### src/rtl/priority_dispatch_arbiter.sv
// Priority dispatch arbiter.
// Each cycle it picks at most one waiting queue head: the highest starved
// level when any level has waited too long, otherwise the highest valid
// level. The task is bound to the lowest-index free core. It then issues a
// registered dispatch command and tracks core occupancy until core_done.
module priority_dispatch_arbiter #(
    parameter int NUM_LEVELS = 4,
    parameter int NUM_CORES  = 4,
    parameter int DUR_W      = 8,
    parameter int AGE_W      = 4,
    parameter int AGE_LIMIT  = 12,
    localparam int LVL_W     = (NUM_LEVELS > 1) ? $clog2(NUM_LEVELS) : 1,
    localparam int CORE_W    = (NUM_CORES > 1) ? $clog2(NUM_CORES) : 1
) (
    input  logic                        clk,
    input  logic                        reset,
    input  logic                        sched_en,
    input  logic [NUM_LEVELS-1:0]       head_valid,
    input  logic [NUM_LEVELS*DUR_W-1:0] head_duration,
    output logic [NUM_LEVELS-1:0]       pop,
    input  logic [NUM_CORES-1:0]        core_done,
    output logic                        dispatch_valid,
    output logic [CORE_W-1:0]           dispatch_core,
    output logic [DUR_W-1:0]            dispatch_duration,
    output logic [LVL_W-1:0]            dispatch_level,
    output logic [NUM_CORES-1:0]        core_busy,
    output logic [15:0]                 dispatch_count
);

    localparam logic [AGE_W-1:0] AGE_LIMIT_C = AGE_W'(AGE_LIMIT);
    localparam logic [AGE_W-1:0] AGE_MAX_C   = {AGE_W{1'b1}};

    // State registers
    logic [AGE_W-1:0]     age_q [NUM_LEVELS];
    logic [AGE_W-1:0]     age_d [NUM_LEVELS];
    logic [NUM_CORES-1:0] core_busy_q, core_busy_d;
    logic                 dispatch_valid_q, dispatch_valid_d;
    logic [CORE_W-1:0]    dispatch_core_q, dispatch_core_d;
    logic [DUR_W-1:0]     dispatch_duration_q, dispatch_duration_d;
    logic [LVL_W-1:0]     dispatch_level_q, dispatch_level_d;
    logic [15:0]          dispatch_count_q, dispatch_count_d;

    // Selection signals
    logic                 starved_any_s;
    logic [LVL_W-1:0]     starved_lvl_s;
    logic [LVL_W-1:0]     valid_lvl_s;
    logic [LVL_W-1:0]     sel_lvl_s;
    logic [CORE_W-1:0]    sel_core_s;
    logic [DUR_W-1:0]     sel_dur_s;
    logic                 eligible_s;
    logic [NUM_CORES-1:0] core_set_s;

    // Pick the level to serve, the core to bind and decide eligibility.
    always_comb begin
        starved_any_s = 1'b0;
        starved_lvl_s = '0;
        valid_lvl_s   = '0;
        sel_core_s    = '0;
        // Ascending scan: the last hit is the highest index.
        for (int l = 0; l < NUM_LEVELS; l++) begin
            valid_lvl_s   = head_valid[l] ? LVL_W'(l) : valid_lvl_s;
            starved_lvl_s = (head_valid[l] && (age_q[l] >= AGE_LIMIT_C)) ? LVL_W'(l) : starved_lvl_s;
            starved_any_s = starved_any_s | (head_valid[l] && (age_q[l] >= AGE_LIMIT_C));
        end
        // Descending scan: the last hit is the lowest index.
        for (int c = NUM_CORES - 1; c >= 0; c--) begin
            sel_core_s = !core_busy_q[c] ? CORE_W'(c) : sel_core_s;
        end
        sel_lvl_s  = starved_any_s ? starved_lvl_s : valid_lvl_s;
        sel_dur_s  = head_duration[sel_lvl_s*DUR_W +: DUR_W];
        // Registered occupancy only; a core freed this edge counts from next cycle.
        eligible_s = !reset && sched_en && (|head_valid) && !(&core_busy_q);
        pop        = eligible_s ? (NUM_LEVELS'(1) << sel_lvl_s) : '0;
        core_set_s = eligible_s ? (NUM_CORES'(1) << sel_core_s) : '0;
    end

    // Next-state for ages, occupancy, dispatch command and counter.
    always_comb begin
        for (int l = 0; l < NUM_LEVELS; l++) begin
            age_d[l] = age_q[l];
            if (!sched_en) begin
                age_d[l] = age_q[l];
            end else if (pop[l]) begin
                age_d[l] = '0;
            end else if (head_valid[l]) begin
                age_d[l] = (age_q[l] == AGE_MAX_C) ? age_q[l] : age_q[l] + AGE_W'(1);
            end else begin
                age_d[l] = '0;
            end
        end
        // A dispatch never targets a busy core, so set and clear never collide.
        core_busy_d      = (core_busy_q & ~core_done) | core_set_s;
        dispatch_valid_d = eligible_s;
        if (eligible_s) begin
            dispatch_core_d     = sel_core_s;
            dispatch_duration_d = sel_dur_s;
            dispatch_level_d    = sel_lvl_s;
            dispatch_count_d    = dispatch_count_q + 16'd1;
        end else begin
            dispatch_core_d     = dispatch_core_q;
            dispatch_duration_d = dispatch_duration_q;
            dispatch_level_d    = dispatch_level_q;
            dispatch_count_d    = dispatch_count_q;
        end
    end

    // State register with synchronous reset.
    always_ff @(posedge clk) begin
        if (reset) begin
            for (int l = 0; l < NUM_LEVELS; l++) begin
                age_q[l] <= '0;
            end
            core_busy_q         <= '0;
            dispatch_valid_q    <= 1'b0;
            dispatch_core_q     <= '0;
            dispatch_duration_q <= '0;
            dispatch_level_q    <= '0;
            dispatch_count_q    <= 16'd0;
        end else begin
            for (int l = 0; l < NUM_LEVELS; l++) begin
                age_q[l] <= age_d[l];
            end
            core_busy_q         <= core_busy_d;
            dispatch_valid_q    <= dispatch_valid_d;
            dispatch_core_q     <= dispatch_core_d;
            dispatch_duration_q <= dispatch_duration_d;
            dispatch_level_q    <= dispatch_level_d;
            dispatch_count_q    <= dispatch_count_d;
        end
    end

    assign core_busy         = core_busy_q;
    assign dispatch_valid    = dispatch_valid_q;
    assign dispatch_core     = dispatch_core_q;
    assign dispatch_duration = dispatch_duration_q;
    assign dispatch_level    = dispatch_level_q;
    assign dispatch_count    = dispatch_count_q;

endmodule

### config.mk
export PLATFORM = asap7
export DESIGN_NAME = priority_dispatch_arbiter
export DESIGN_NICKNAME = d
export VERILOG_FILES = /design/src/rtl/priority_dispatch_arbiter.sv
export SDC_FILE = /design/constraint.sdc
export NUM_CORES = 1
export LEC_CHECK = 0
export BUFFER_PORTS_ARGS = -buffer_cell BUFx2_ASAP7_75t_R
export CAP_MARGIN = 30
export CORE_UTILIZATION = 40
export CORNER = BC
export CTS_CLUSTER_SIZE = 16
export DETAILED_ROUTE_END_ITERATION = 8
export PLACE_DENSITY = 0.61
export SYNTH_ARGS = -nofsm -noshare
export SYNTH_HDL_FRONTEND = slang
export SYNTH_SLANG_ARGS = --single-unit
### constraint.sdc
# times in ps, capacitances in fF
create_clock -name clk -period 310 [get_ports clk]
set_clock_uncertainty 20 [all_clocks]
set_input_delay 15.5 -clock clk [delete_from_list [all_inputs] [get_ports clk]]
set_output_delay 15.5 -clock clk [all_outputs]
set_load 5 [all_outputs]
# Word level (Yosys, flattened, before mapping)
# Memories as Yosys holds them, arrays and structs flattened.
# Cells that the tools add are included.
[word_totals] inputBits=43 memories=1 out_inout_bits=37 regBits=33 ramBits=16 word_cells=80
[mem_list] name="age_q" depth=4 width=4 read_ports=4 rd_clocked_by_memory_dff=0 write_ports=4 line="34" rtl="logic [AGE_W-1:0] age_q [NUM_LEVELS];"
[classes] magnitude_cmp=4 add_sub_neg=5 mux=36 shift=3 eq_ne=4 n_bitwise=10 n_reduce_logical=11
[op_table] cell="2-to-1 mux 4 bit" n=22
[op_table] cell="variable part select 32 x 6 -> 8 bit" n=1
[op_table] cell="2-to-1 mux 2 bit" n=9
[op_table] cell="adder 16 x 1 -> 16 bit (second input constant)" n=1
[op_table] cell="adder 4 x 1 -> 4 bit (second input constant)" n=4
[op_table] cell="equality test 4 bit (second input constant)" n=4
[op_table] cell="greater-or-equal comparator 4 bit (second input constant)" n=4
[op_table] cell="<< shifter 1 x 2 -> 4 bit (first input constant)" n=2
[op_table] cell="logical AND 1 bit" n=7
[op_table] cell="OR 1 bit" n=7
[op_table] cell="2-to-1 mux 1 bit" n=5
[op_table] cell="AND 4 bit" n=1
[op_table] cell="NOT 4 bit" n=1
[op_table] cell="OR 4 bit" n=1
[op_table] cell="AND reduction 4 bit" n=1
[op_table] cell="OR reduction 4 bit" n=1
[op_table] cell="zero test 1 bit" n=2

# Logic depth before layout (Yosys ltp)
# Gate-level depths: netlist of run 1.
[logic_depth] depth_word=11 ltp_mapped=9 ltp_nobuf=7

# Least setup slack after synthesis of run 1
# No wires, ideal clock.
[synth_path] path_type="register to register" start="reg core_busy_q[2] (netlist: core_busy[2])" end="reg dispatch_count_q[11] (netlist: dispatch_count[11])" setup_slack_ps=64.2 period_less_slack_ps=245.8 n_path_buf=1 required_time_ps=275.1 stages_incl_launch_ff=8 t_arrival_ps=210.9 setup_time_ps=14.9 cell_sequence="DFFHQNx1 > OR4x2 > AND5x2 > AND5x2 > BUFx6f > AND4x2 > XNOR2x1 > AND2x4"
[synth_between] elab_chain_cells=3
[synth_lines] item="start: declaration" line="36" rtl="logic [NUM_CORES-1:0] core_busy_q, core_busy_d;"
[synth_lines] item="start signal: assignment" line="123" rtl="core_busy_q <= core_busy_d;"
[synth_lines] item="AND reduction 4 bit" line="72" rtl="eligible_s = !reset && sched_en && (|head_valid) && !(&core_busy_q);"
[synth_lines] item="zero test 1 bit" line="72"
[synth_lines] item="logical AND 1 bit" line="72"
[synth_lines] item="end signal: assignment" line="128" rtl="dispatch_count_q <= dispatch_count_d;"
[synth_lines] item="end: declaration" line="41" rtl="logic [15:0] dispatch_count_q, dispatch_count_d;"
# No other way between the ends.
# A chain may end at the register's enable or synchronous reset.

# Worst setup path after layout of run 1
[layout_path] start="reg core_busy_q[2] (netlist: core_busy[2])" end="out pop[1]"
[layout_between] elab_chain_cells=4
[layout_lines] item="AND reduction 4 bit" line="72"
[layout_lines] item="zero test 1 bit" line="72"
[layout_lines] item="logical AND 1 bit" line="72"
[layout_lines] item="2-to-1 mux 4 bit" line="73" rtl="pop = eligible_s ? (NUM_LEVELS'(1) << sel_lvl_s) : '0;"
[layout_lines] item="end: declaration" line="20" rtl="output logic [NUM_LEVELS-1:0] pop,"
# No other way between the ends.

==> impl_metrics.json, run 1 <==
{
  "dpl.hpwl_um": 687,
  "period_minus_slack_ps": 314,
  "syn_to_final_growth_pct": 33.8,
  "path_clk_slew_ps": 39,
  "layout.cells.most_common": "BUFx2",
  "worstPathArrival_ps": 278,
  "postRouteAntennaNets": 0,
  "grt_pass1_vias": 3435,
  "hold_start": "head_valid[3]",
  "finalCritPeriodShare": 1.01,
  "cp.required_ps": 275,
  "num_rows": 36,
  "htreeDepth": 2,
  "dpl_cell_area_um2": 47.3,
  "rsz0062_at_grt": "true",
  "drv_cap": 0,
  "yosysWarnings": 1,
  "grt_max_degree": 34,
  "num_vias": 3581,
  "drt_iter0_markers": 73,
  "crit_fanout": 16,
  "fin_ws_ps": -3.76,
  "nets": 518,
  "max-clock-path-buffers": 2,
  "firstDrtPassIters": 4,
  "cts_buffers": 5,
  "hold_path_class": "primary input to flip-flop",
  "leakage_nw": 33.4,
  "grt_pass1_wl_um": 1580,
  "clkSinkCount": 49,
  "root_buffer": "BUFx2",
  "stdcell_area_um2": 54.2,
  "netlist_instances": 322,
  "die-height_um": 12.1,
  "drt_drc_violations_left": 0,
  "yosys.area.top_type": "DFFHQNx1",
  "yosysSeqAreaShare": 0.353,
  "cp-end-kind": "primary output",
  "critical_path.startpoint_type": "flip-flop",
  "io_buffers": 79,
  "start_util": 0.417,
  "tritoncts": "built",
  "r2r-start": "age_q[1][2]",
  "wl_per_cell_um": 1.78,
  "highest-signal-layer": "M5",
  "critPathLaunch": "core_busy[2]",
  "status": "complete, but fails checks",
  "relSlewSlack": 0.773,
  "place_congestion": 0.530,
  "m3_length_um": 465,
  "layout_common_cells": "BUFx2 (163), INVx1 (49), DFFHQNx1 (48), NOR2x1 (23), AND2x2 (21)",
  "ys_ff_latch": 49,
  "avgSynthCellArea_um2": 0.126,
  "path_class": "flip-flop to primary output",
  "insertion_delay_ps": 46,
  "timing_hold_violations_final": 0,
  "finalPower_w": 0.000527,
  "ir_drop_v": 0.00278,
  "wl_m2_um": 379,
  "yosys.area.top_type_share": 0.353,
  "routed-wl-m4_um": 75,
  "die_x_um": 12.1,
  "overflow": 0,
  "wl_um": 974,
  "fmax_mhz": 3190,
  "syn_area_um2": 40.5,
  "powerDensity_nw_per_um2": 9720,
  "post-cts-setup-buffer-count": 0,
  "core_um2": 97.1,
  "die_area_um2": 145,
  "grt_use_total": 0.0815,
  "final_layout_size_suffix_gt1_frac": 0.527,
  "vias_per_cell": 6.53,
  "io_pins": 80,
  "syn_nets": 365,
  "setup_violations": 1,
  "synth_cell_type_count": 45,
  "failed_checks": "negative setup slack",
  "worst_slew_pin_slew_ps": 72.6,
  "synth.area.top_cells": "DFFHQNx1 (35%), INVx1 (5.3%), NOR2x1 (5.0%)",
  "slew_viol_final": 0,
  "diodes": 0
}
[cell usage after synthesis (all sizes together)]
master and instances:
OR3 6, AO33 1, AND3 20, OR5 2, INV 53, OAI22 1, AND5 3, AND4 6
OA31 1, OR2 6, OAI21 3, OA211 10, BUF 14, AOI221 4, OA21 15, AND2 23
OA22 1, AOI211 3, XOR2 1, AO221 1, OR4 8, AO21 19, NOR3 3, NOR2 23
DFFHQN 49, AOI21 11, AO32 13, AO22 5, NAND2 9, OA33 1, XNOR2 7
[kinds of logic after synthesis]
| group | count (synthesis) | synth area share |
|---|---|---|
| AND/OR/NAND/NOR | 109 | 0.267 |
| AO/OA/AOI/OAI | 89 | 0.258 |
| XOR/XNOR | 8 | 0.0324 |
| buffers and inverters | 67 | 0.0897 |
| flip-flops | 49 | 0.353 |
[power breakdown]
part / internal [W] / total, W / switching [W]
clock network: 0.0000725 / 0.000165 / 0.0000928
logic: 0.0000569 / 0.000110 / 0.0000530
registers: 0.000246 / 0.000252 / 0.00000520
total: 0.000376 / 0.000527 / 0.000151
[layer usage]
layer	vias up	global-route usage
M7	-	0
M6	0	0
M5	0	0.0311
M4	56	0.0206
M3	202	0.168
M2	1899	0.176
M1	1424	-
[registers in the layout (all words and copies together), names as in the netlist]
register,flops
dispatch_duration,8
dispatch_level,2
dispatch_count,16
core_busy,4
age_q,16
dispatch_core,2
dispatch_valid,1
[area by class of cell]
cell class | instances | area (µm²)
clock buffer | 6 | 0.802
clock inverter | 2 | 0.233
fill | 549 | 42.9
inverter | 53 | 2.42
multi-input combinational | 206 | 22.6
sequential | 49 | 14.3
tap | 72 | 2.10
timing repair buffer | 160 | 11.7
[critical path, stage by stage, from the launching register on]
cell and delay [ps]:
DFFHQNx2 55, OR4x2 39, NAND2x2 25, INVx3 25, OA211x2 43, AND2x2 18
BUFx2 19
[per-stage QoR]
stage	util	worst slack [ps]	TNS [ps]	instances	hold slack [ps]
floorplan	-	64.2	0	322	2.03
global placement	0.487	52.1	0	461	14.7
detailed placement	0.487	49.4	0	461	15.2
CTS	0.556	0.106	0	546	0.141
global route	0.558	-9.42	-9.42	548	0.631
finish	0.558	-3.76	-3.76	548	0.367
[repair_timing]
item                                   4_1_cts  5_1_grt
hold buffers                                77        2
setup endpoints to repair                    0        4
endpoints found under the hold margin       43        2
resized for setup                            0        2
[final timing paths]
check                                       endpoint  slack [ps]  cells past startpoint
worst max-delay path                          pop[1]          -4                      6
worst min register to register           age_q[3][3]          26                      1
worst min-delay path                     age_q[3][3]         0.4                      4
worst max register to register  dispatch_duration[2]          17                     10
No activity file was read; power rests on OpenSTA's default activity.
==> run 2: changes to the inputs <==
CORE_MARGIN = 1.5   (was unset)
CORE_UTILIZATION = 54   (was 40)
PLACE_DENSITY = 0.78   (was 0.61)
==> run 2 against run 1 <==
The flow now finishes without violations. Fmax rose by 5.6%. Sequential power barely moved. Largest power group unchanged. Worst hold slack improved by 0.81 ps.
==> impl_metrics.json, run 2 (synthesis results as in run 1) <==
{
  "pwr-share-clk": 0.241,
  "setup_violations": 0,
  "layout_common_cells": "BUFx2 (161), INVx1 (49), DFFHQNx1 (48), NOR2x1 (23), AND2x2 (21)",
  "p_switching_w": 0.000145,
  "wl_per_cell_um": 1.78,
  "dpl.hpwl_um": 681,
  "leakage_nw": 33.5,
  "grt_pass1_wl_um": 1540,
  "overflow": 0,
  "drt_drc_violations_left": 0,
  "status": "completed",
  "p_sw_frac": 0.302,
  "worst_slew_pin_slew_ps": 73.1,
  "p_comb_frac": 0.234,
  "final_layout_size_suffix_gt1_frac": 0.532,
  "vias_per_cell": 6.48,
  "syn_to_final_growth_pct": 33.2,
  "insertion_delay_ps": 45,
  "die-height_um": 11.7,
  "finalCritPeriodShare": 0.958,
  "pwr-share-seq": 0.524,
  "htreeDepth": 2,
  "timing_hold_violations_final": 0,
  "layout.cells.most_common": "BUFx2",
  "tritoncts": "built",
  "use_m3": 0.179,
  "multi_input_area_um2": 22.6,
  "drt_iter0_markers": 79,
  "core_um2": 72.3,
  "postRouteAntennaNets": 0,
  "io_buffers": 79,
  "timing.hold.ws_ps": 1.18,
  "firstDrtPassIters": 4,
  "slew_viol_final": 0,
  "num_rows": 31,
  "cts_buffers": 5,
  "grt_max_degree": 34,
  "cp-end-kind": "primary output",
  "cp.required_ps": 275,
  "start_util": 0.560,
  "num_vias": 3517,
  "finalSetupTns_ps": 0,
  "busiest_layer": "M2",
  "grt_use_total": 0.0860,
  "place_congestion": 0.534,
  "worstPathArrival_ps": 262,
  "die_x_um": 11.7,
  "diodes": 0,
  "io_pins": 80,
  "regArea_um2": 14.3,
  "p_int_w": 0.000335,
  "die_area_um2": 136,
  "path_class": "flip-flop to primary output",
  "clkSinkCount": 49,
  "path_clk_slew_ps": 37,
  "drv_cap": 0,
  "rsz0062_at_grt": "false",
  "ir_drop_v": 0.00279,
  "max-clock-path-buffers": 2,
  "hold_path_class": "primary input to flip-flop",
  "grt_pass1_vias": 3373,
  "root_buffer": "BUFx2",
  "relSlewSlack": 0.772,
  "nets": 523,
  "wl_um": 965,
  "fill_cells": 390,
  "fmax_mhz": 3370,
  "critical_path.startpoint_type": "flip-flop",
  "period_minus_slack_ps": 297,
  "grt_use_m2": 0.182,
  "powerDensity_nw_per_um2": 8890,
  "grt.m4_usage": 0.0253,
  "crit_fanout": 16
}
run 2: changes by cell type in the layout (fill, tap and decap cells not counted):
cell	before	now
BUFx2	163	161
BUFx3	2	9
INVx6	2	1
INVx3	1	3
BUFx24	1	0
run 2: worst paths after layout:
| check | start | endpoint | slack (ps) | cells past startpoint |
|---|---|---|---|---|
| min reg2reg | age_q[3][3] | age_q[3][3] | 26 | 1 |
| max reg2reg | age_q[1][2] | dispatch_duration[4] | 27 | 9 |
| min | head_valid[2] | age_q[2][3] | 1 | 4 |
| max | core_busy[2] | pop[1] | 13 | 6 |
run 2: power groups by stage:
stage	sequential, W	combinational, W	clock (W)
after floorplan	0.000260	0.0000636	0
after global placement	0.000260	0.0000857	0
after detailed placement	0.000260	0.0000860	0
after CTS	0.000251	0.000108	0.000116
after global routing	0.000252	0.000117	0.000122
final	0.000252	0.000112	0.000116
run 2: timing repair:
| item | 4_1_cts | 5_1_grt |
|---|---|---|
| hold buffers | 77 | 0 |
| pin swaps | 0 | 2 |
| hold endpoints to repair | 44 | 0 |
| setup endpoints to repair | 2 | 2 |
| resized for setup | 1 | 1 |
| setup buffers | 0 | 8 |
run 2: worst max-delay path, cell delays in order (launching register included):
cell,delay [ps]
DFFHQNx2,55
OR4x2,39
NAND2x2,21
INVx3,22
OA211x2,40
AND2x2,18
BUFx2,19
run 2: per-layer routing:
metal | vias to the layer above | routed length, µm
M1 | 1434 | -
M7 | - | 0
M4 | 53 | 99
M3 | 233 | 473
M5 | 0 | 49
M6 | 0 | 0
M2 | 1797 | 343
run 2: per-stage QoR:
step                      utilization  total power, W  area, µm²  instances  setup WS, ps
final                           0.746        0.000480       53.9        543          12.9
after global routing            0.746        0.000491       53.9        543          5.33
after CTS                       0.736        0.000475       53.2        535          4.86
after detailed placement        0.649        0.000347       46.9        450          40.1
after global placement          0.649        0.000346       46.9        450          44.6
after floorplan                     -        0.000323       40.5        322          64.2
run 2: area by class of cell:
| cell class | count | share of cell area |
|---|---|---|
| multi-input combinational | 206 | 0.419 |
| timing repair buffer | 165 | 0.225 |
| clock buffer | 5 | 0.00676 |
| sequential | 49 | 0.265 |
| inverter | 53 | 0.0449 |
| tap | 62 | 0.0335 |
| clock inverter | 3 | 0.00486 |
==> run 3: changes to the inputs <==
MAX_ROUTING_LAYER = M5   (was unset)
==> run 3 against run 2 <==
Utilization decreased by 0.46 points. Critical path depth unchanged. Total power fell by 0.31%. Clock power about the same. Flip-flop and latch count stayed put. Global-route usage up 2.5 points. Cell area fell by 0.62%. Count of clock-buffer cells in the layout stayed put. Worst hold slack is essentially flat. Combinational power hardly changed.
==> impl_metrics.json, run 3 (synthesis results as in run 1) <==
{
  "status": "completed",
  "setup_violations": 0,
  "io_buffers": 79,
  "drt_iter0_markers": 52,
  "nets": 519,
  "cp.required_ps": 275,
  "overflow": 0,
  "die-height_um": 11.7,
  "grt_use_m2": 0.191,
  "diodes": 0,
  "dpl.hpwl_um": 693,
  "relSlewSlack": 0.771,
  "fill_cells": 395,
  "clkSinkCount": 49,
  "vias_per_cell": 6.51,
  "cts_buffers": 5,
  "regArea_um2": 14.3,
  "routed-wl-m4_um": 83,
  "worstPathArrival_ps": 268,
  "fin_ws_ps": 6.76,
  "drt_drc_violations_left": 0,
  "period_minus_slack_ps": 303,
  "num_vias": 3508,
  "grt_use_total": 0.111,
  "htreeDepth": 2,
  "layout.cells.most_common": "BUFx2",
  "timing_hold_violations_final": 0,
  "rsz0062_at_grt": "false",
  "layout_common_cells": "BUFx2 (161), INVx1 (49), DFFHQNx1 (48), NOR2x1 (23), AND2x2 (21)",
  "finalCritPeriodShare": 0.978,
  "critical_path.startpoint_type": "flip-flop",
  "hold_path_class": "primary input to flip-flop",
  "core_um2": 72.3,
  "syn_to_final_growth_pct": 32.4,
  "crit_fanout": 16,
  "tritoncts": "built",
  "insertion_delay_ps": 43,
  "post-place-ws_ps": 39.5,
  "start_util": 0.560,
  "wl_um": 968,
  "die_x_um": 11.7,
  "max-clock-path-buffers": 2,
  "wl_per_cell_um": 1.80,
  "busiest_layer": "M2",
  "powerDensity_nw_per_um2": 8920,
  "firstDrtPassIters": 3,
  "root_buffer": "BUFx2",
  "postRouteAntennaNets": 0,
  "finalPower_w": 0.000478,
  "finalSetupTns_ps": 0,
  "ir_drop_v": 0.00234,
  "cp-end-kind": "primary output",
  "use_m3": 0.168,
  "place_congestion": 0.591,
  "slew_viol_final": 0,
  "timing.hold.ws_ps": 1.18,
  "grt_max_degree": 34,
  "path_clk_slew_ps": 37,
  "m3_length_um": 454,
  "grt_pass1_wl_um": 1550,
  "wl_m2_um": 366,
  "final_layout_size_suffix_gt1_frac": 0.528,
  "path_class": "flip-flop to primary output",
  "die_area_um2": 136,
  "multi_input_area_um2": 22.6,
  "fmax_mhz": 3300,
  "grt_pass1_vias": 3415,
  "num_rows": 31,
  "grt.m4_usage": 0.0167,
  "drv_cap": 0,
  "leakage_nw": 33.2,
  "io_pins": 80,
  "worst_slew_pin_slew_ps": 73.3
}
## run 3: where the power goes
group	internal [W]	switching, W	leakage, nW
Sequential	0.000246	0.00000525	8.08
Combinational	0.0000575	0.0000537	24.7
Clock	0.0000296	0.0000858	0.413
Total	0.000333	0.000145	33.2
## run 3: path summary, 6_finish.rpt
kind	startpoint	endpoint	slack [ps]	cells after the start
min	head_valid[3]	age_q[3][3]	1	4
min reg2reg	age_q[3][3]	age_q[3][3]	27	1
max reg2reg	age_q[1][2]	dispatch_duration[7]	33	10
max	core_busy[2]	pop[1]	7	6
## run 3: metrics by stage
step,instances,utilization,instance area [µm²]
floorplan,322,-,40.5
global placement,450,0.649,46.9
detailed placement,450,0.649,46.9
CTS,535,0.736,53.2
global route,539,0.741,53.6
finish,539,0.741,53.6
## run 3: cell type report
type	instances	area share
Multi-Input combinational cell	206	0.422
Sequential cell	49	0.267
Timing Repair Buffer	161	0.220
Inverter	53	0.0454
Tap cell	62	0.0337
Clock buffer	5	0.00680
Clock inverter	3	0.00490
## run 3: worst max-delay path: stages (launching register included)
cell      delay, ps
DFFHQNx2         56
OR4x2            38
NAND2x2          27
INVx4            21
OA211x2          40
AND2x2           18
BUFx2            19
## run 3: metal layers
layer / part of all wire / vias to the layer above
M1: - / 1427
M7: 0 / -
M4: 0.086 / 56
M3: 0.47 / 212
M6: 0 / 0
M5: 0.065 / 0
M2: 0.38 / 1813
## run 3: timing repair
| action | 4_1_cts | 5_1_grt |
|---|---|---|
| setup buffers | 0 | 4 |
| gates resized for setup | 1 | 2 |
| hold endpoints to repair | 43 | 0 |
| endpoints found under the setup margin | 2 | 2 |
| hold buffers | 77 | 0 |
| pin swaps | 0 | 2 |
| gates cloned | 0 | 0 |
